[config.mk]
export PLATFORM = ihp-sg13g2
export DESIGN_NAME = scc_run_controller
export DESIGN_NICKNAME = d
export VERILOG_FILES = /design/src/rtl/scc_run_controller.sv
export SDC_FILE = /design/constraint.sdc
export NUM_CORES = 1
export LEC_CHECK = 0
export ABC_CLOCK_PERIOD_IN_PS = 2750
export BUFFER_PORTS_ARGS = -buffer_cell sg13g2_buf_2
export CAP_MARGIN = 20
export CORE_AREA = 24 24 209 212
export DETAILED_ROUTE_END_ITERATION = 8
export DIE_AREA = 0 0 233 236
export PLACE_DENSITY = 0.48
export SYNTH_ARGS = -nofsm -noshare
export SYNTH_HDL_FRONTEND = slang
export SYNTH_SLANG_ARGS = --single-unit
export TNS_END_PERCENT = 5
[constraint.sdc]
create_clock -name clk -period 2.75 [get_ports clk]
set_input_delay 0.55 -clock clk [delete_from_list [all_inputs] [get_ports clk]]
set_output_delay 0.55 -clock clk [all_outputs]
set_load 0.03 [all_outputs]
[src/rtl/scc_run_controller.sv]
// rtl/scc_run_controller.sv - SCC run controller: core reset sequencing, cycle budget, halt detect, write signature
module scc_run_controller #(
    parameter int                ADDR_W       = 16,
    parameter int                DATA_W       = 32,
    parameter int                CYC_W        = 16,
    parameter int                RESET_CYCLES = 2,
    parameter int                MAX_CYCLES   = 1000,
    parameter int                HALT_REPEAT  = 4,
    parameter logic [DATA_W-1:0] EXPECTED_SIG = '0
) (
    input  logic              clk,
    input  logic              reset,
    input  logic              start,
    input  logic              in_mem_en,
    input  logic [ADDR_W-1:0] in_mem_addr,
    input  logic              data_write,
    input  logic [ADDR_W-1:0] data_addr,
    input  logic [DATA_W-1:0] data_out,
    output logic              core_reset,
    output logic              busy,
    output logic              done,
    output logic              pass,
    output logic              timeout,
    output logic [CYC_W-1:0]  cycle_count,
    output logic [CYC_W-1:0]  write_count,
    output logic [DATA_W-1:0] signature
);

    localparam int RST_W  = $clog2(RESET_CYCLES + 1);
    localparam int HALT_W = $clog2(HALT_REPEAT + 1);

    typedef enum logic [1:0] {
        S_IDLE       = 2'd0,
        S_RESET_CORE = 2'd1,
        S_RUN        = 2'd2,
        S_DONE       = 2'd3
    } state_t;

    state_t              state, state_n;
    logic [RST_W-1:0]    rst_cnt, rst_cnt_n;
    logic [HALT_W-1:0]   halt_cnt, halt_cnt_n;
    logic [ADDR_W-1:0]   last_addr, last_addr_n;
    logic [CYC_W-1:0]    cycle_count_n, write_count_n;
    logic [DATA_W-1:0]   signature_n;
    logic                pass_n, timeout_n;
    logic                core_reset_n, busy_n, done_n;

    logic [DATA_W-1:0]   sig_fold;
    logic [DATA_W-1:0]   sig_run;
    logic [HALT_W-1:0]   halt_upd;
    logic                halt_hit;
    logic                budget_hit;

    // Signature of this cycle including a same-cycle write, so a halt on a write cycle compares the final value.
    assign sig_fold   = {signature[DATA_W-2:0], signature[DATA_W-1]} ^ data_out ^ DATA_W'(data_addr);
    assign sig_run    = data_write ? sig_fold : signature;
    assign halt_upd   = (in_mem_addr == last_addr) ? halt_cnt + HALT_W'(1) : HALT_W'(1);
    assign halt_hit   = in_mem_en && (halt_upd == HALT_W'(HALT_REPEAT));
    assign budget_hit = (cycle_count == CYC_W'(MAX_CYCLES - 1));

    always_ff @(posedge clk) begin
        if (reset) begin
            state       <= S_IDLE;
            rst_cnt     <= '0;
            halt_cnt    <= '0;
            last_addr   <= '0;
            cycle_count <= '0;
            write_count <= '0;
            signature   <= '0;
            pass        <= 1'b0;
            timeout     <= 1'b0;
            core_reset  <= 1'b1;
            busy        <= 1'b0;
            done        <= 1'b0;
        end else begin
            state       <= state_n;
            rst_cnt     <= rst_cnt_n;
            halt_cnt    <= halt_cnt_n;
            last_addr   <= last_addr_n;
            cycle_count <= cycle_count_n;
            write_count <= write_count_n;
            signature   <= signature_n;
            pass        <= pass_n;
            timeout     <= timeout_n;
            core_reset  <= core_reset_n;
            busy        <= busy_n;
            done        <= done_n;
        end
    end

    always_comb begin
        state_n       = state;
        rst_cnt_n     = rst_cnt;
        halt_cnt_n    = halt_cnt;
        last_addr_n   = last_addr;
        cycle_count_n = cycle_count;
        write_count_n = write_count;
        signature_n   = signature;
        pass_n        = pass;
        timeout_n     = timeout;

        case (state)
            S_IDLE, S_DONE: begin
                if (start) begin
                    state_n       = S_RESET_CORE;
                    rst_cnt_n     = '0;
                    halt_cnt_n    = '0;
                    last_addr_n   = '0;
                    cycle_count_n = '0;
                    write_count_n = '0;
                    signature_n   = '0;
                    pass_n        = 1'b0;
                    timeout_n     = 1'b0;
                end
            end
            S_RESET_CORE: begin
                if (rst_cnt == RST_W'(RESET_CYCLES - 1)) begin
                    state_n = S_RUN;
                end else begin
                    rst_cnt_n = rst_cnt + RST_W'(1);
                end
            end
            S_RUN: begin
                cycle_count_n = cycle_count + CYC_W'(1);
                signature_n   = sig_run;
                if (data_write && (write_count != '1)) begin
                    write_count_n = write_count + CYC_W'(1);
                end
                if (in_mem_en) begin
                    halt_cnt_n  = halt_upd;
                    last_addr_n = in_mem_addr;
                end
                // Halt is checked first so a halt on the last budget cycle is not reported as a timeout.
                if (halt_hit) begin
                    state_n   = S_DONE;
                    pass_n    = (sig_run == EXPECTED_SIG);
                    timeout_n = 1'b0;
                end else if (budget_hit) begin
                    state_n   = S_DONE;
                    pass_n    = 1'b0;
                    timeout_n = 1'b1;
                end
            end
            default: begin
                state_n = S_IDLE;
            end
        endcase

        core_reset_n = (state_n != S_RUN);
        busy_n       = (state_n == S_RESET_CORE) || (state_n == S_RUN);
        done_n       = (state_n == S_DONE);
    end

endmodule

* Yosys cells after proc, flatten, opt, wreduce, memory -nomap -nowiden
Cells that the tools add are included.
Word-level totals: bits in registers 92, bits in latches 0, memory bits (writable) 0, ROM bits 0, input bits 69, logic and storage cells 76, memories kept 0
Cells by class: $add $sub $neg 4, $mul 0, div/mod/pow operators 0, magnitude comparators 0, eq/ne operators 17, shift-type cells 0, multiplexer cells 28, bitwise logic cells 2, reduce and logical (&&, ||, !) cells 13
Operators by type and width (number):
- $pmux W16 S2 | 3
- $mux W32 | 2
- $pmux W32 S2 | 1
- $mux W16 | 3
- $add A16 B1 Y16 const B | 2
- $logic_not A32 Y1 | 1
- $xor A32 B16 Y32 | 1
- $xor A32 B32 Y32 | 1
- $eq A16 B10 Y1 const B | 1
- $eq A16 B16 Y1 | 1
- $ne A16 B16 Y1 const B | 1
- $mux W2 | 6
- $reduce_and A3 Y1 | 4
- $ne A2 B2 Y1 const B | 5
- $mux W3 | 3
- $eq A2 B2 Y1 const B | 4
- $eq A2 B1 Y1 const B | 3
- $pmux W2 S3 | 1
- $pmux W3 S2 | 1
- $mux W1 | 5
- $pmux W1 S2 | 2
- $pmux W2 S2 | 1
- $reduce_bool A2 Y1 | 2
- $add A3 B1 Y3 const B | 1
- 8 further kinds | 9

* Logic depth before layout (Yosys ltp)
Gate-level depths: netlist of the first run.
depth after elaboration 8, gate-level depth with buffers 10, depth with buffers taken out 6

* Worst setup path after synthesis of the first run
OpenSTA, ideal clock, no wires.
kind input to register, start point input in_mem_addr[7], end point register state[0], arrival 1.436 ns, required time 2.630 ns, setup slack 1.195 ns, stages 7, path buffers 1, cells stage by stage xor2_1 -> nor4_1 -> and4_1 -> buf_2 -> a21oi_1 -> nor3_1 -> nor2b_1
Between the ends: cells in the longest elaborated chain, start to end 6
RTL lines:
- start, declared | line 15 | input logic [ADDR_W-1:0] in_mem_addr,
- $eq A16 B16 Y1 | line 57 | assign halt_upd = (in_mem_addr == last_addr) ? halt_cnt + HALT_W'(1) : HALT_W'(1);
- $mux W3 | line 57
- $eq A3 B3 Y1 | line 58 | assign halt_hit = in_mem_en && (halt_upd == HALT_W'(HALT_REPEAT));
- $logic_and A1 B1 Y1 | line 58
- $mux W2 | line 134 | if (halt_hit) begin
- $pmux W2 S3 | line 102 | case (state)
- end signal, assigned | line 76 | state <= state_n;
- end, declared | line 39 | state_t state, state_n;
No other way between the ends. A chain may end at the register's enable or synchronous reset.

* Worst setup path after layout of the first run
start point register write_count[0], end point register write_count[8]
Between the ends: cells in the longest elaborated chain, start to end 4, elaborated cells between the ends (all ways) 7
RTL lines:
- start, declared | line 25 | output logic [CYC_W-1:0] write_count,
- start signal, assigned | line 81 | write_count <= write_count_n;
- parallel branches: the longest is 4 deep, another holds $add A16 B1 Y16
Parallel ways; which one is timed is not known. The select of a mux whose other input is x is not followed.

==> impl_metrics.toml, run 1 <==
[critical_path]
crit_path_start_kind = "register"
crit_path_start = "write_count[0]"
cp_max_fo = 8
slowest_stage = "nand4_1"
max_stage_delay_ns = 0.36
critical_path_buf_inv_count = 1
critPathTopFamily = "simple AND/OR/NAND/NOR gates"
cp_cell_sequence = "and4_1 > nand4_1 > nor3_1 > or3_1 > buf_1 > a21oi_1 > a21o_1"
critical_path_class = "register to register"
critPathCaptureType = "register"
worstReg2RegStart = "write_count[0]"
arrival_ns = 1.99
worstPathRequired_ns = 2.93

[synth]
synth_seq_cells = 92
ys_types = 35
yosysWarnings = 1
syn_avg_cell_area_um2 = 16.2
synth_top_cells_by_area = "dfrbpq_1 46%, xor2_1 5.9%, nor2_1 4.9%"
syn_inst = 605
synth_most_common_cell = "dfrbpq_1"
ys_seq_area_share_pct = 46.0
syn_area_um2 = 9790
yosysTopAreaCell = "dfrbpq_1"
synth_common_cells = "92 x dfrbpq_1, 66 x nor2_1, 53 x nand2_1"
synthFlopType = "dfrbpq_1"
synth.top_cell.area_share_pct = 46.0

[floorplanning]
core_area_um2 = 34200
die_y_um = 236
floorplan.initialDensity_pct = 28.6
die_w_um = 233
fp-row-count = 49
n_tap_cell = 0
die-area_um2 = 55000
ioPinCount = 138

[cts]
cts_tree = "done"
root_buffer = "buf_8"
cts_buffer_depth = 2
cts_resized = 0
cts-htree-levels = 4
post-cts-setup-buffer-count = 0
clock_latency_ns = 0.30
cts_made_buffers = 17
postCtsHoldBufs = 0
clk_pin_slew_ns = 0.03
cts_sinks = 92

[finish]
area_delta_synth_final_pct = 26.1
n_antenna_cell = 0
drive_gt1_share_pct = 19.0
n_fill_cell = 2284
final_nets = 921
instances_no_fill = 854

[outcome]
status = "finished with violations"
violations = "fanout limit"

[worst_hold_path]
hp-class = "register to register"
min_from = "rst_cnt[1]"

[power_and_ir_drop]
powerDensity_nw_per_um2 = 273
max-vdd-ir-drop_mv = 4.56
leakage_nw = 1410

[sta]
layout_setup_ws_ns = 0.948
relSlewSlack_pct = 84.3
fmax_ghz = 0.555
fin_crit_ns = 1.80
rsz0062_at_grt = "false"
finClkSkew_ns = 0.00205
drv_fanout = 1
hold_viol = 0
finalCritPeriodShare_pct = 65.5
drv_slew = 0
setup-violations-final = 0
fin_setup_tns_ns = 0
tightestPinTransition_ns = 0.395

[global_routing]
grt_pass1_vias = 4954
overflow = 0
grt_pass1_wl_mm = 35.2
grt_max_degree = 17
grt_util_all_layers_pct = 5.78
grt_antenna_before_repair = 0

[place]
hpwlAfterDp_mm = 19.2
gp_congestion = 0.542
place_inst = 833
portBuffers = 137
dp_slack_ns = 0.758

[route]
wire_per_inst_um = 28.0
drc = 0
firstDrtPassIters = 4
wl_metal3_mm = 11.0
vias = 4766
drtIter0Drc = 137
via_per_inst = 5.58
wirelength_mm = 23.9
antenna_left = 0
wl_metal2_mm = 12.6
wl_metal4_um = 291

[job]
cap_violations = 0
## registers in the layout, summed over array words and instances, names as in the netlist
name and count:
last_addr 16, pass 1, done 1, cycle_count 16, timeout 1, signature 32
write_count 16, state 2, rst_cnt 2, core_reset 1, busy 1, halt_cnt 3
## cell type report
class | instances | area [um2] | share of cell area (%)
clock buffers | 17 | 749 | 6.07
tie cells | 92 | 668 | 5.41
inverters | 15 | 85.3 | 0.690
multi-input cells | 457 | 4790 | 38.8
repair buffers | 177 | 1530 | 12.4
flip-flops and latches | 92 | 4510 | 36.5
clock inverters | 4 | 21.8 | 0.176
## path summary, 6_finish.rpt
| kind | end | slack (ns) | depth (start not counted) |
|---|---|---|---|
| worst min-delay path | rst_cnt[1] | 0.29 | 1 |
| worst min register to register | rst_cnt[1] | 0.29 | 1 |
| worst max-delay path | write_count[8] | 0.95 | 7 |
| worst max register to register | write_count[8] | 0.95 | 7 |
## worst reg2reg max path, stage delays in order (launching register included)
cell,delay (ns)
dfrbpq_1,0.28
and4_1,0.29
nand4_1,0.36
nor3_1,0.20
or3_1,0.17
buf_1,0.20
a21oi_1,0.07
a21o_1,0.12
## kinds of logic (layout without fill, tap and decap cells)
family,after synthesis,after routing,share of synthesized area [%]
AOI/OAI and AO/OA,122,122,13.0
xor gates and xnor gates,67,67,9.93
buffers and inverters,55,213,5.02
DFF,92,92,46.0
muxes,15,15,2.78
other,1,92,0.0741
and+or+nand+nor,253,253,23.2
## per-layer routing
metal	part of all wire, %	up-vias	global-route usage (%)
Metal4	1.2	0	0
Metal3	46	42	9.88
Metal2	53	2156	13.6
Metal1	-	2568	-
Metal5	0	-	0
## through the flow
step	power [mW]	utilization, %	instance area [um2]	hold slack, ns
6_report	3.37	36.1	12400	0.290
4_1_cts	3.41	36.1	12400	0.295
2_1_floorplan	1.98	-	10500	0.271
5_1_grt	3.48	36.1	12400	0.298
3_5_place_dp	2.07	33.8	11600	0.287
3_3_place_gp	2.07	33.8	11600	0.291
## cell usage in the layout, fill, tap and decap left out, drive strengths merged, types with 15 or more instances in the layout
cell type  synthesis  layout
nor2              66      66
tiehi              1      92
xnor2             27      27
o21ai             20      20
xor2              40      40
a22oi             36      36
and2              23      23
buf               40     194
mux2              15      15
dfrbpq            92      92
nand2b            20      20
a21o              27      27
inv               15      19
nand2             53      53
nand4             20      20
a21oi             38      38
## where the power goes
group | total (mW) | switching, mW | internal (mW)
clock | 1.32 | 0.440 | 0.875
sequential | 1.83 | 0.00668 | 1.82
combinational | 0.222 | 0.132 | 0.0903
Power figures use the tool's default switching activity.
==> run 2: changes to the inputs <==
--- a/config.mk
+++ b/config.mk
@@ -5,12 +5,13 @@
 export SDC_FILE = /design/constraint.sdc
 export NUM_CORES = 1
 export LEC_CHECK = 0
-export ABC_CLOCK_PERIOD_IN_PS = 2750
+export ABC_AREA = 1
+export ABC_CLOCK_PERIOD_IN_PS = 1850
 export BUFFER_PORTS_ARGS = -buffer_cell sg13g2_buf_2
 export CAP_MARGIN = 20
-export CORE_AREA = 24 24 209 212
+export CORE_AREA = 24 24 208 211
 export DETAILED_ROUTE_END_ITERATION = 8
-export DIE_AREA = 0 0 233 236
+export DIE_AREA = 0 0 232 235
 export PLACE_DENSITY = 0.48
 export SYNTH_ARGS = -nofsm -noshare
 export SYNTH_HDL_FRONTEND = slang
==> constraint.sdc (replaced) <==
create_clock -name clk -period 1.85 [get_ports clk]
set_input_delay 0.37 -clock clk [delete_from_list [all_inputs] [get_ports clk]]
set_output_delay 0.37 -clock clk [all_outputs]
set_load 0.03 [all_outputs]
==> run 2 against run 1 <==
Against the previous run: the run still ends with fanout limit unresolved; global-route usage fell by 0.21 points; largest power group unchanged; first-iteration DRC count grew 10%; sequential share of layout area fell by 0.34 points; clock skew up 0.0012 ns; combinational power grew 140%; synthesized cell count increased by 8.4%; via count rose by 0.69%.
==> impl_metrics.toml, run 2 <==
[synth]
syn_avg_cell_area_um2 = 14.7
synth_seq_cells = 92
synth_top_cells_by_area = "dfrbpq_1 47%, nand2_1 8.5%, a21oi_1 6.8%"
synth_comb_area_leader = "simple AND/OR/NAND/NOR gates"
yosysTopAreaCell = "dfrbpq_1"
synth_mux_area_share_pct = 0
yosysWarnings = 1
synth_most_common_cell = "nand2_1"
syn_inst = 656
ys_seq_area_share_pct = 46.6
synthXorXnorAreaFrac_pct = 9.31
synthFlopType = "dfrbpq_1"
synth-simple-area-share_pct = 25.7
synth_common_cells = "113 x nand2_1, 92 x dfrbpq_1, 72 x a21oi_1, 72 x nor2_1, 50 x inv_1"
synth-compound-area-share_pct = 11.8
ys_types = 29
syn_area_um2 = 9670
synth.top_cell.area_share_pct = 46.6

[place]
portBuffers = 137
gp_congestion = 0.554
hpwlAfterDp_mm = 18.3
postPlaceCellArea_um2 = 11700
place_inst = 909

[outcome]
status = "finished with violations"
violations = "fanout limit"

[cts]
cts_tree = "done"
cts_sinks = 92
root_buffer = "buf_8"
clk_pin_slew_ns = 0.03
cts-htree-levels = 4
cts_made_buffers = 17
postCtsHoldBufs = 0
cts_buffer_depth = 2
clock_latency_ns = 0.30

[finish]
largest_reg_flops = 32
postLayoutCellArea_um2 = 12500
area_delta_synth_final_pct = 29.1
fin_util_pct = 37.4
n_fill_cell = 2237
drive_gt1_share_pct = 21.7
layout_commonest_cell = "buf_2"
final_cell_mix = "146 x buf_2, 113 x nand2_1, 92 x tiehi"
instances_no_fill = 933
n_antenna_cell = 0
final_nets = 1000
regMostFlops = "signature"

[critical_path]
max_stage_delay_ns = 0.20
critPathTopFamily = "simple AND/OR/NAND/NOR gates"
crit_path_start_kind = "register"
slowest_stage = "dfrbpq_1"
critPathCaptureType = "register"
rrSetupSlack_ns = 0.17
critical_path_class = "register to register"
critical_path_buf_inv_count = 3
worstPathRequired_ns = 2.03
cp_cell_sequence = "inv_1 > nor3_2 > nand4_1 > nor3_2 > nand4_1 > nor3_2 > nand3_1 > nand3_1 > nand2_2 > buf_1 > buf_1 > nand2_2 > nand2_2 > nor2_2"
arrival_ns = 1.86
cp_max_fo = 5

[global_routing]
grt_pass1_wl_mm = 34.4
overflow = 0
grt_max_degree = 17
grt_pass1_vias = 5212
grt_antenna_before_repair = 0
grt_util_all_layers_pct = 5.57

[route]
vias = 4799
wl_metal3_mm = 10.8
wl_metal2_mm = 11.1
wirelength_mm = 22.1
antenna_left = 0
wire_per_inst_um = 23.7
drtIter0Drc = 151
via_per_inst = 5.14
drc = 0
wl_metal4_um = 221
firstDrtPassIters = 4

[power_and_ir_drop]
seq_power_share_pct = 53.3
pwr-share-clk_pct = 36.5
intPower_mw = 4.28
leakage_nw = 1340
power_frac_comb_pct = 10.2
power_mw = 5.27
max-vdd-ir-drop_mv = 8.34
powerDensity_nw_per_um2 = 422
p_switching_uw = 988
p_sw_share_pct = 18.7

[sta]
fmax_ghz = 0.596
tightestPinTransition_ns = 0.244
drv_fanout = 1
fin_crit_ns = 1.68
rsz0062_at_grt = "true"
finClkSkew_ns = 0.00320
hold_viol = 0
finalCritPeriodShare_pct = 90.7
relSlewSlack_pct = 90.3
setup-violations-final = 0
drv_slew = 0

[floorplanning]
floorplan.initialDensity_pct = 29.0
die-area_um2 = 54500
die_y_um = 235
die_w_um = 232
fp-row-count = 48
core_area_um2 = 33400
ioPinCount = 138
n_tap_cell = 0

[job]
cap_violations = 0

[worst_hold_path]
hp-class = "primary input to register"
## run 2: worst reg2reg max path, stage delays in order, from the launching register on
cell      delay (ns)
dfrbpq_1        0.20
inv_1           0.06
nor3_2          0.10
nand4_1         0.15
nor3_2          0.13
nand4_1         0.18
nor3_2          0.13
nand3_1         0.14
nand3_1         0.08
nand2_2         0.10
buf_1           0.10
buf_1           0.08
nand2_2         0.03
nand2_2         0.05
nor2_2          0.04
## run 2: per-layer routing
metal | part of all wire, % | up-vias | GRT usage, %
Metal3 | 49 | 29 | 9.86
Metal1 | - | 2681 | -
Metal4 | 1.0 | 0 | 0
Metal2 | 50 | 2089 | 12.7
Metal5 | 0 | - | 0
## run 2: power by group through the flow
stage | Sequential (mW) | Combinational [mW] | Clock [mW]
3_5_place_dp | 2.83 | 0.538 | 0
2_1_floorplan | 2.87 | 0.323 | 0
5_1_grt | 2.81 | 0.607 | 2.05
4_1_cts | 2.81 | 0.541 | 1.98
6_report | 2.81 | 0.537 | 1.92
3_3_place_gp | 2.83 | 0.540 | 0
## run 2: worst paths after layout
kind / cells after the start / from / end
worst min register to register: 2 / rst_cnt[1] / rst_cnt[1]
worst min-delay path: 2 / reset / cycle_count[15]
worst max-delay path: 14 / write_count[3] / write_count[6]
worst max register to register: 14 / write_count[3] / write_count[6]
## run 2: final cells by class
cell class,instances,area (um2),area share (%)
flip-flops and latches,92,4510,36.1
clock buffers,17,749,6.00
clock inverters,4,21.8,0.174
multi-input cells,479,4530,36.3
tie cells,92,668,5.35
inverters,53,294,2.36
repair buffers,196,1710,13.7
## run 2: logic make-up (layout without fill, tap and decap cells)
| family | after synthesis | in the layout |
|---|---|---|
| flip-flops | 92 | 92 |
| buffers and inverters | 84 | 270 |
| other | 1 | 92 |
| XOR/XNOR | 62 | 62 |
| AO/OA/AOI/OAI | 119 | 119 |
| AND/OR/NAND/NOR | 298 | 298 |
## run 2: through the flow
step / TNS (ns) / setup WS (ns) / hold slack (ns)
final: 0 / 0.172 / 0.274
after floorplan: 0 / 0.0624 / 0.254
after detailed placement: 0 / 0.124 / 0.275
after global placement: 0 / 0.133 / 0.271
after CTS: 0 / 0.102 / 0.249
after global routing: -0.256 / -0.0565 / 0.253
## run 2: repair_timing
action / in CTS / in global routing
endpoints found under the hold margin: 0 / 0
setup buffers: 0 / 3
endpoints found under the setup margin: 0 / 13
gates resized for setup: 0 / 4
==> run 3: changes to the inputs <==
--- a/config.mk
+++ b/config.mk
@@ -12,6 +12,7 @@
 export CORE_AREA = 24 24 208 211
 export DETAILED_ROUTE_END_ITERATION = 8
 export DIE_AREA = 0 0 232 235
+export MAX_ROUTING_LAYER = Metal4
 export PLACE_DENSITY = 0.48
 export SYNTH_ARGS = -nofsm -noshare
 export SYNTH_HDL_FRONTEND = slang
==> run 3 against run 2 <==
Against the previous run: the flow still finishes with violations (fanout limit); setup slack got worse by 0.13 ns; register-to-register slack worse by 0.13 ns; global-route usage up 2.2 points; hold slack worse by 0.00087 ns; first-iteration DRC count is 22% higher; clock skew barely moved; flip-flop and latch count is the same; sequential share of layout area shrank 0.38 points; combinational power rose by 4.3%; sequential power is essentially flat; largest cell class unchanged.
==> impl_metrics.toml, run 3 (synthesis results as in run 2) <==
[critical_path]
max_stage_delay_ns = 0.19
worstPathRequired_ns = 2.03
slowest_stage = "dfrbpq_2"
arrival_ns = 1.99
crit_path_start = "write_count[1]"
critPathCaptureType = "register"
r2r_cells = 19
rr_endpoint = "write_count[11]"
crit_path_start_kind = "register"
cp_common_cell = "buf_1"
worstReg2RegStart = "write_count[1]"
cp_cell_sequence = "nand2_2 > nor3_2 > nand4_1 > nor3_2 > buf_1 > buf_1 > buf_1 > buf_1 > buf_1 > buf_1 > buf_1 > inv_1 > nor2_1 > nand2_1 > nand2b_1 > nand3_1 > nand2_1 > nand2_1 > nor2_1"
crit_end = "write_count[11]"
rrSetupSlack_ns = 0.04
cp_max_fo = 3
critical_path_class = "register to register"

[floorplanning]
n_tap_cell = 0
die_w_um = 232
floorplan.initialDensity_pct = 29.0
core_area_um2 = 33400
fp-row-count = 48
die-area_um2 = 54500
ioPinCount = 138
die_y_um = 235

[cts]
cts_buffer_depth = 2
cts_sinks = 92
cts_tree = "done"
clk_pin_slew_ns = 0.03
postCtsHoldBufs = 0
root_buffer = "buf_8"
cts_made_buffers = 17
cts-htree-levels = 4
clock_latency_ns = 0.30

[sta]
rsz0062_at_grt = "true"
fmax_ghz = 0.554
fin_crit_ns = 1.81
finalCritPeriodShare_pct = 97.6
relSlewSlack_pct = 90.5
finClkSkew_ns = 0.00362
fin_setup_tns_ns = 0
setup-violations-final = 0
drv_fanout = 1
tightestPinTransition_ns = 0.238
hold_viol = 0
drv_slew = 0

[route]
drtIter0Drc = 184
wl_metal2_mm = 11.4
wirelength_mm = 22.4
wl_metal4_um = 156
antenna_left = 0
firstDrtPassIters = 4
vias = 4832
wl_metal3_mm = 10.8
via_per_inst = 5.11
wire_per_inst_um = 23.7
drc = 0

[power_and_ir_drop]
power_mw = 5.30
max-vdd-ir-drop_mv = 8.34
powerDensity_nw_per_um2 = 420
leakage_nw = 1340

[place]
gp_congestion = 0.690
portBuffers = 137
postPlaceCellArea_um2 = 11700
hpwlAfterDp_mm = 18.3

[global_routing]
grt_pass1_wl_mm = 34.5
grt_max_degree = 17
overflow = 0
grt_pass1_vias = 5258
grt_antenna_before_repair = 0
grt_util_all_layers_pct = 7.73

[finish]
layout_commonest_cell = "buf_2"
postLayoutCellArea_um2 = 12600
final_cell_mix = "148 x buf_2, 112 x nand2_1, 92 x tiehi"
largest_reg_flops = 32
regMostFlops = "signature"
n_antenna_cell = 0
final_nets = 1013
area_delta_synth_final_pct = 30.6
n_fill_cell = 2230
drive_gt1_share_pct = 22.2

[worst_hold_path]
hp-class = "primary input to register"
hold_depth = 2

[outcome]
violations = "fanout limit"
status = "finished with violations"

[job]
cap_violations = 0
==> run 3: critical path, delay by kind of cell, from the launching register on <==
family                 cells  cell delay (ns)
buffers and inverters      8             0.56
and+or+nand+nor           11             0.94
DFF                        1             0.19
==> run 3: per-stage QoR <==
step	hold WS, ns	util [%]	std cells	worst slack [ns]
finish	0.274	37.8	946	0.0436
global route	0.253	37.8	946	-0.138
CTS	0.249	37.3	930	0.102
detailed placement	0.275	35.0	909	0.124
global placement	0.271	35.0	909	0.133
floorplan	0.254	-	747	0.0624
==> run 3: repair_timing <==
item,4_1_cts,5_1_grt
hold endpoints to repair,0,0
gates resized for setup,0,15
endpoints found under the setup margin,0,14
setup buffers,0,16
==> run 3: layout make-up <==
class                      count  area (um2)  share of cell area (%)
clock buffer                  17         749                    5.94
clock inverter                 4        21.8                   0.172
inverter                      53         294                    2.33
multi-input combinational    479        4530                    35.9
sequential                    92        4510                    35.8
tie                           92         668                    5.29
timing repair buffer         209        1840                    14.6
==> run 3: routing by layer <==
layer,global-route usage [%],up-vias,part of all wire (%)
Metal5,-,-,0
Metal4,0,0,0.70
Metal3,9.81,24,48
Metal2,12.8,2098,51
Metal1,-,2710,-
==> run 3: worst min path at each step <==
stage                           end      startpoint  slack, ns
finish              cycle_count[15]           reset       0.27
global route           last_addr[0]  in_mem_addr[0]       0.25
CTS                    last_addr[4]  in_mem_addr[4]       0.25
detailed placement       rst_cnt[1]      rst_cnt[1]       0.28
global placement         rst_cnt[1]      rst_cnt[1]       0.27
floorplan                rst_cnt[1]      rst_cnt[1]       0.25
==> run 3: where the power goes <==
part | total [mW] | internal, mW | switching, mW
combinational | 0.560 | 0.224 | 0.336
sequential | 2.81 | 2.77 | 0.0371
clock | 1.93 | 1.30 | 0.624
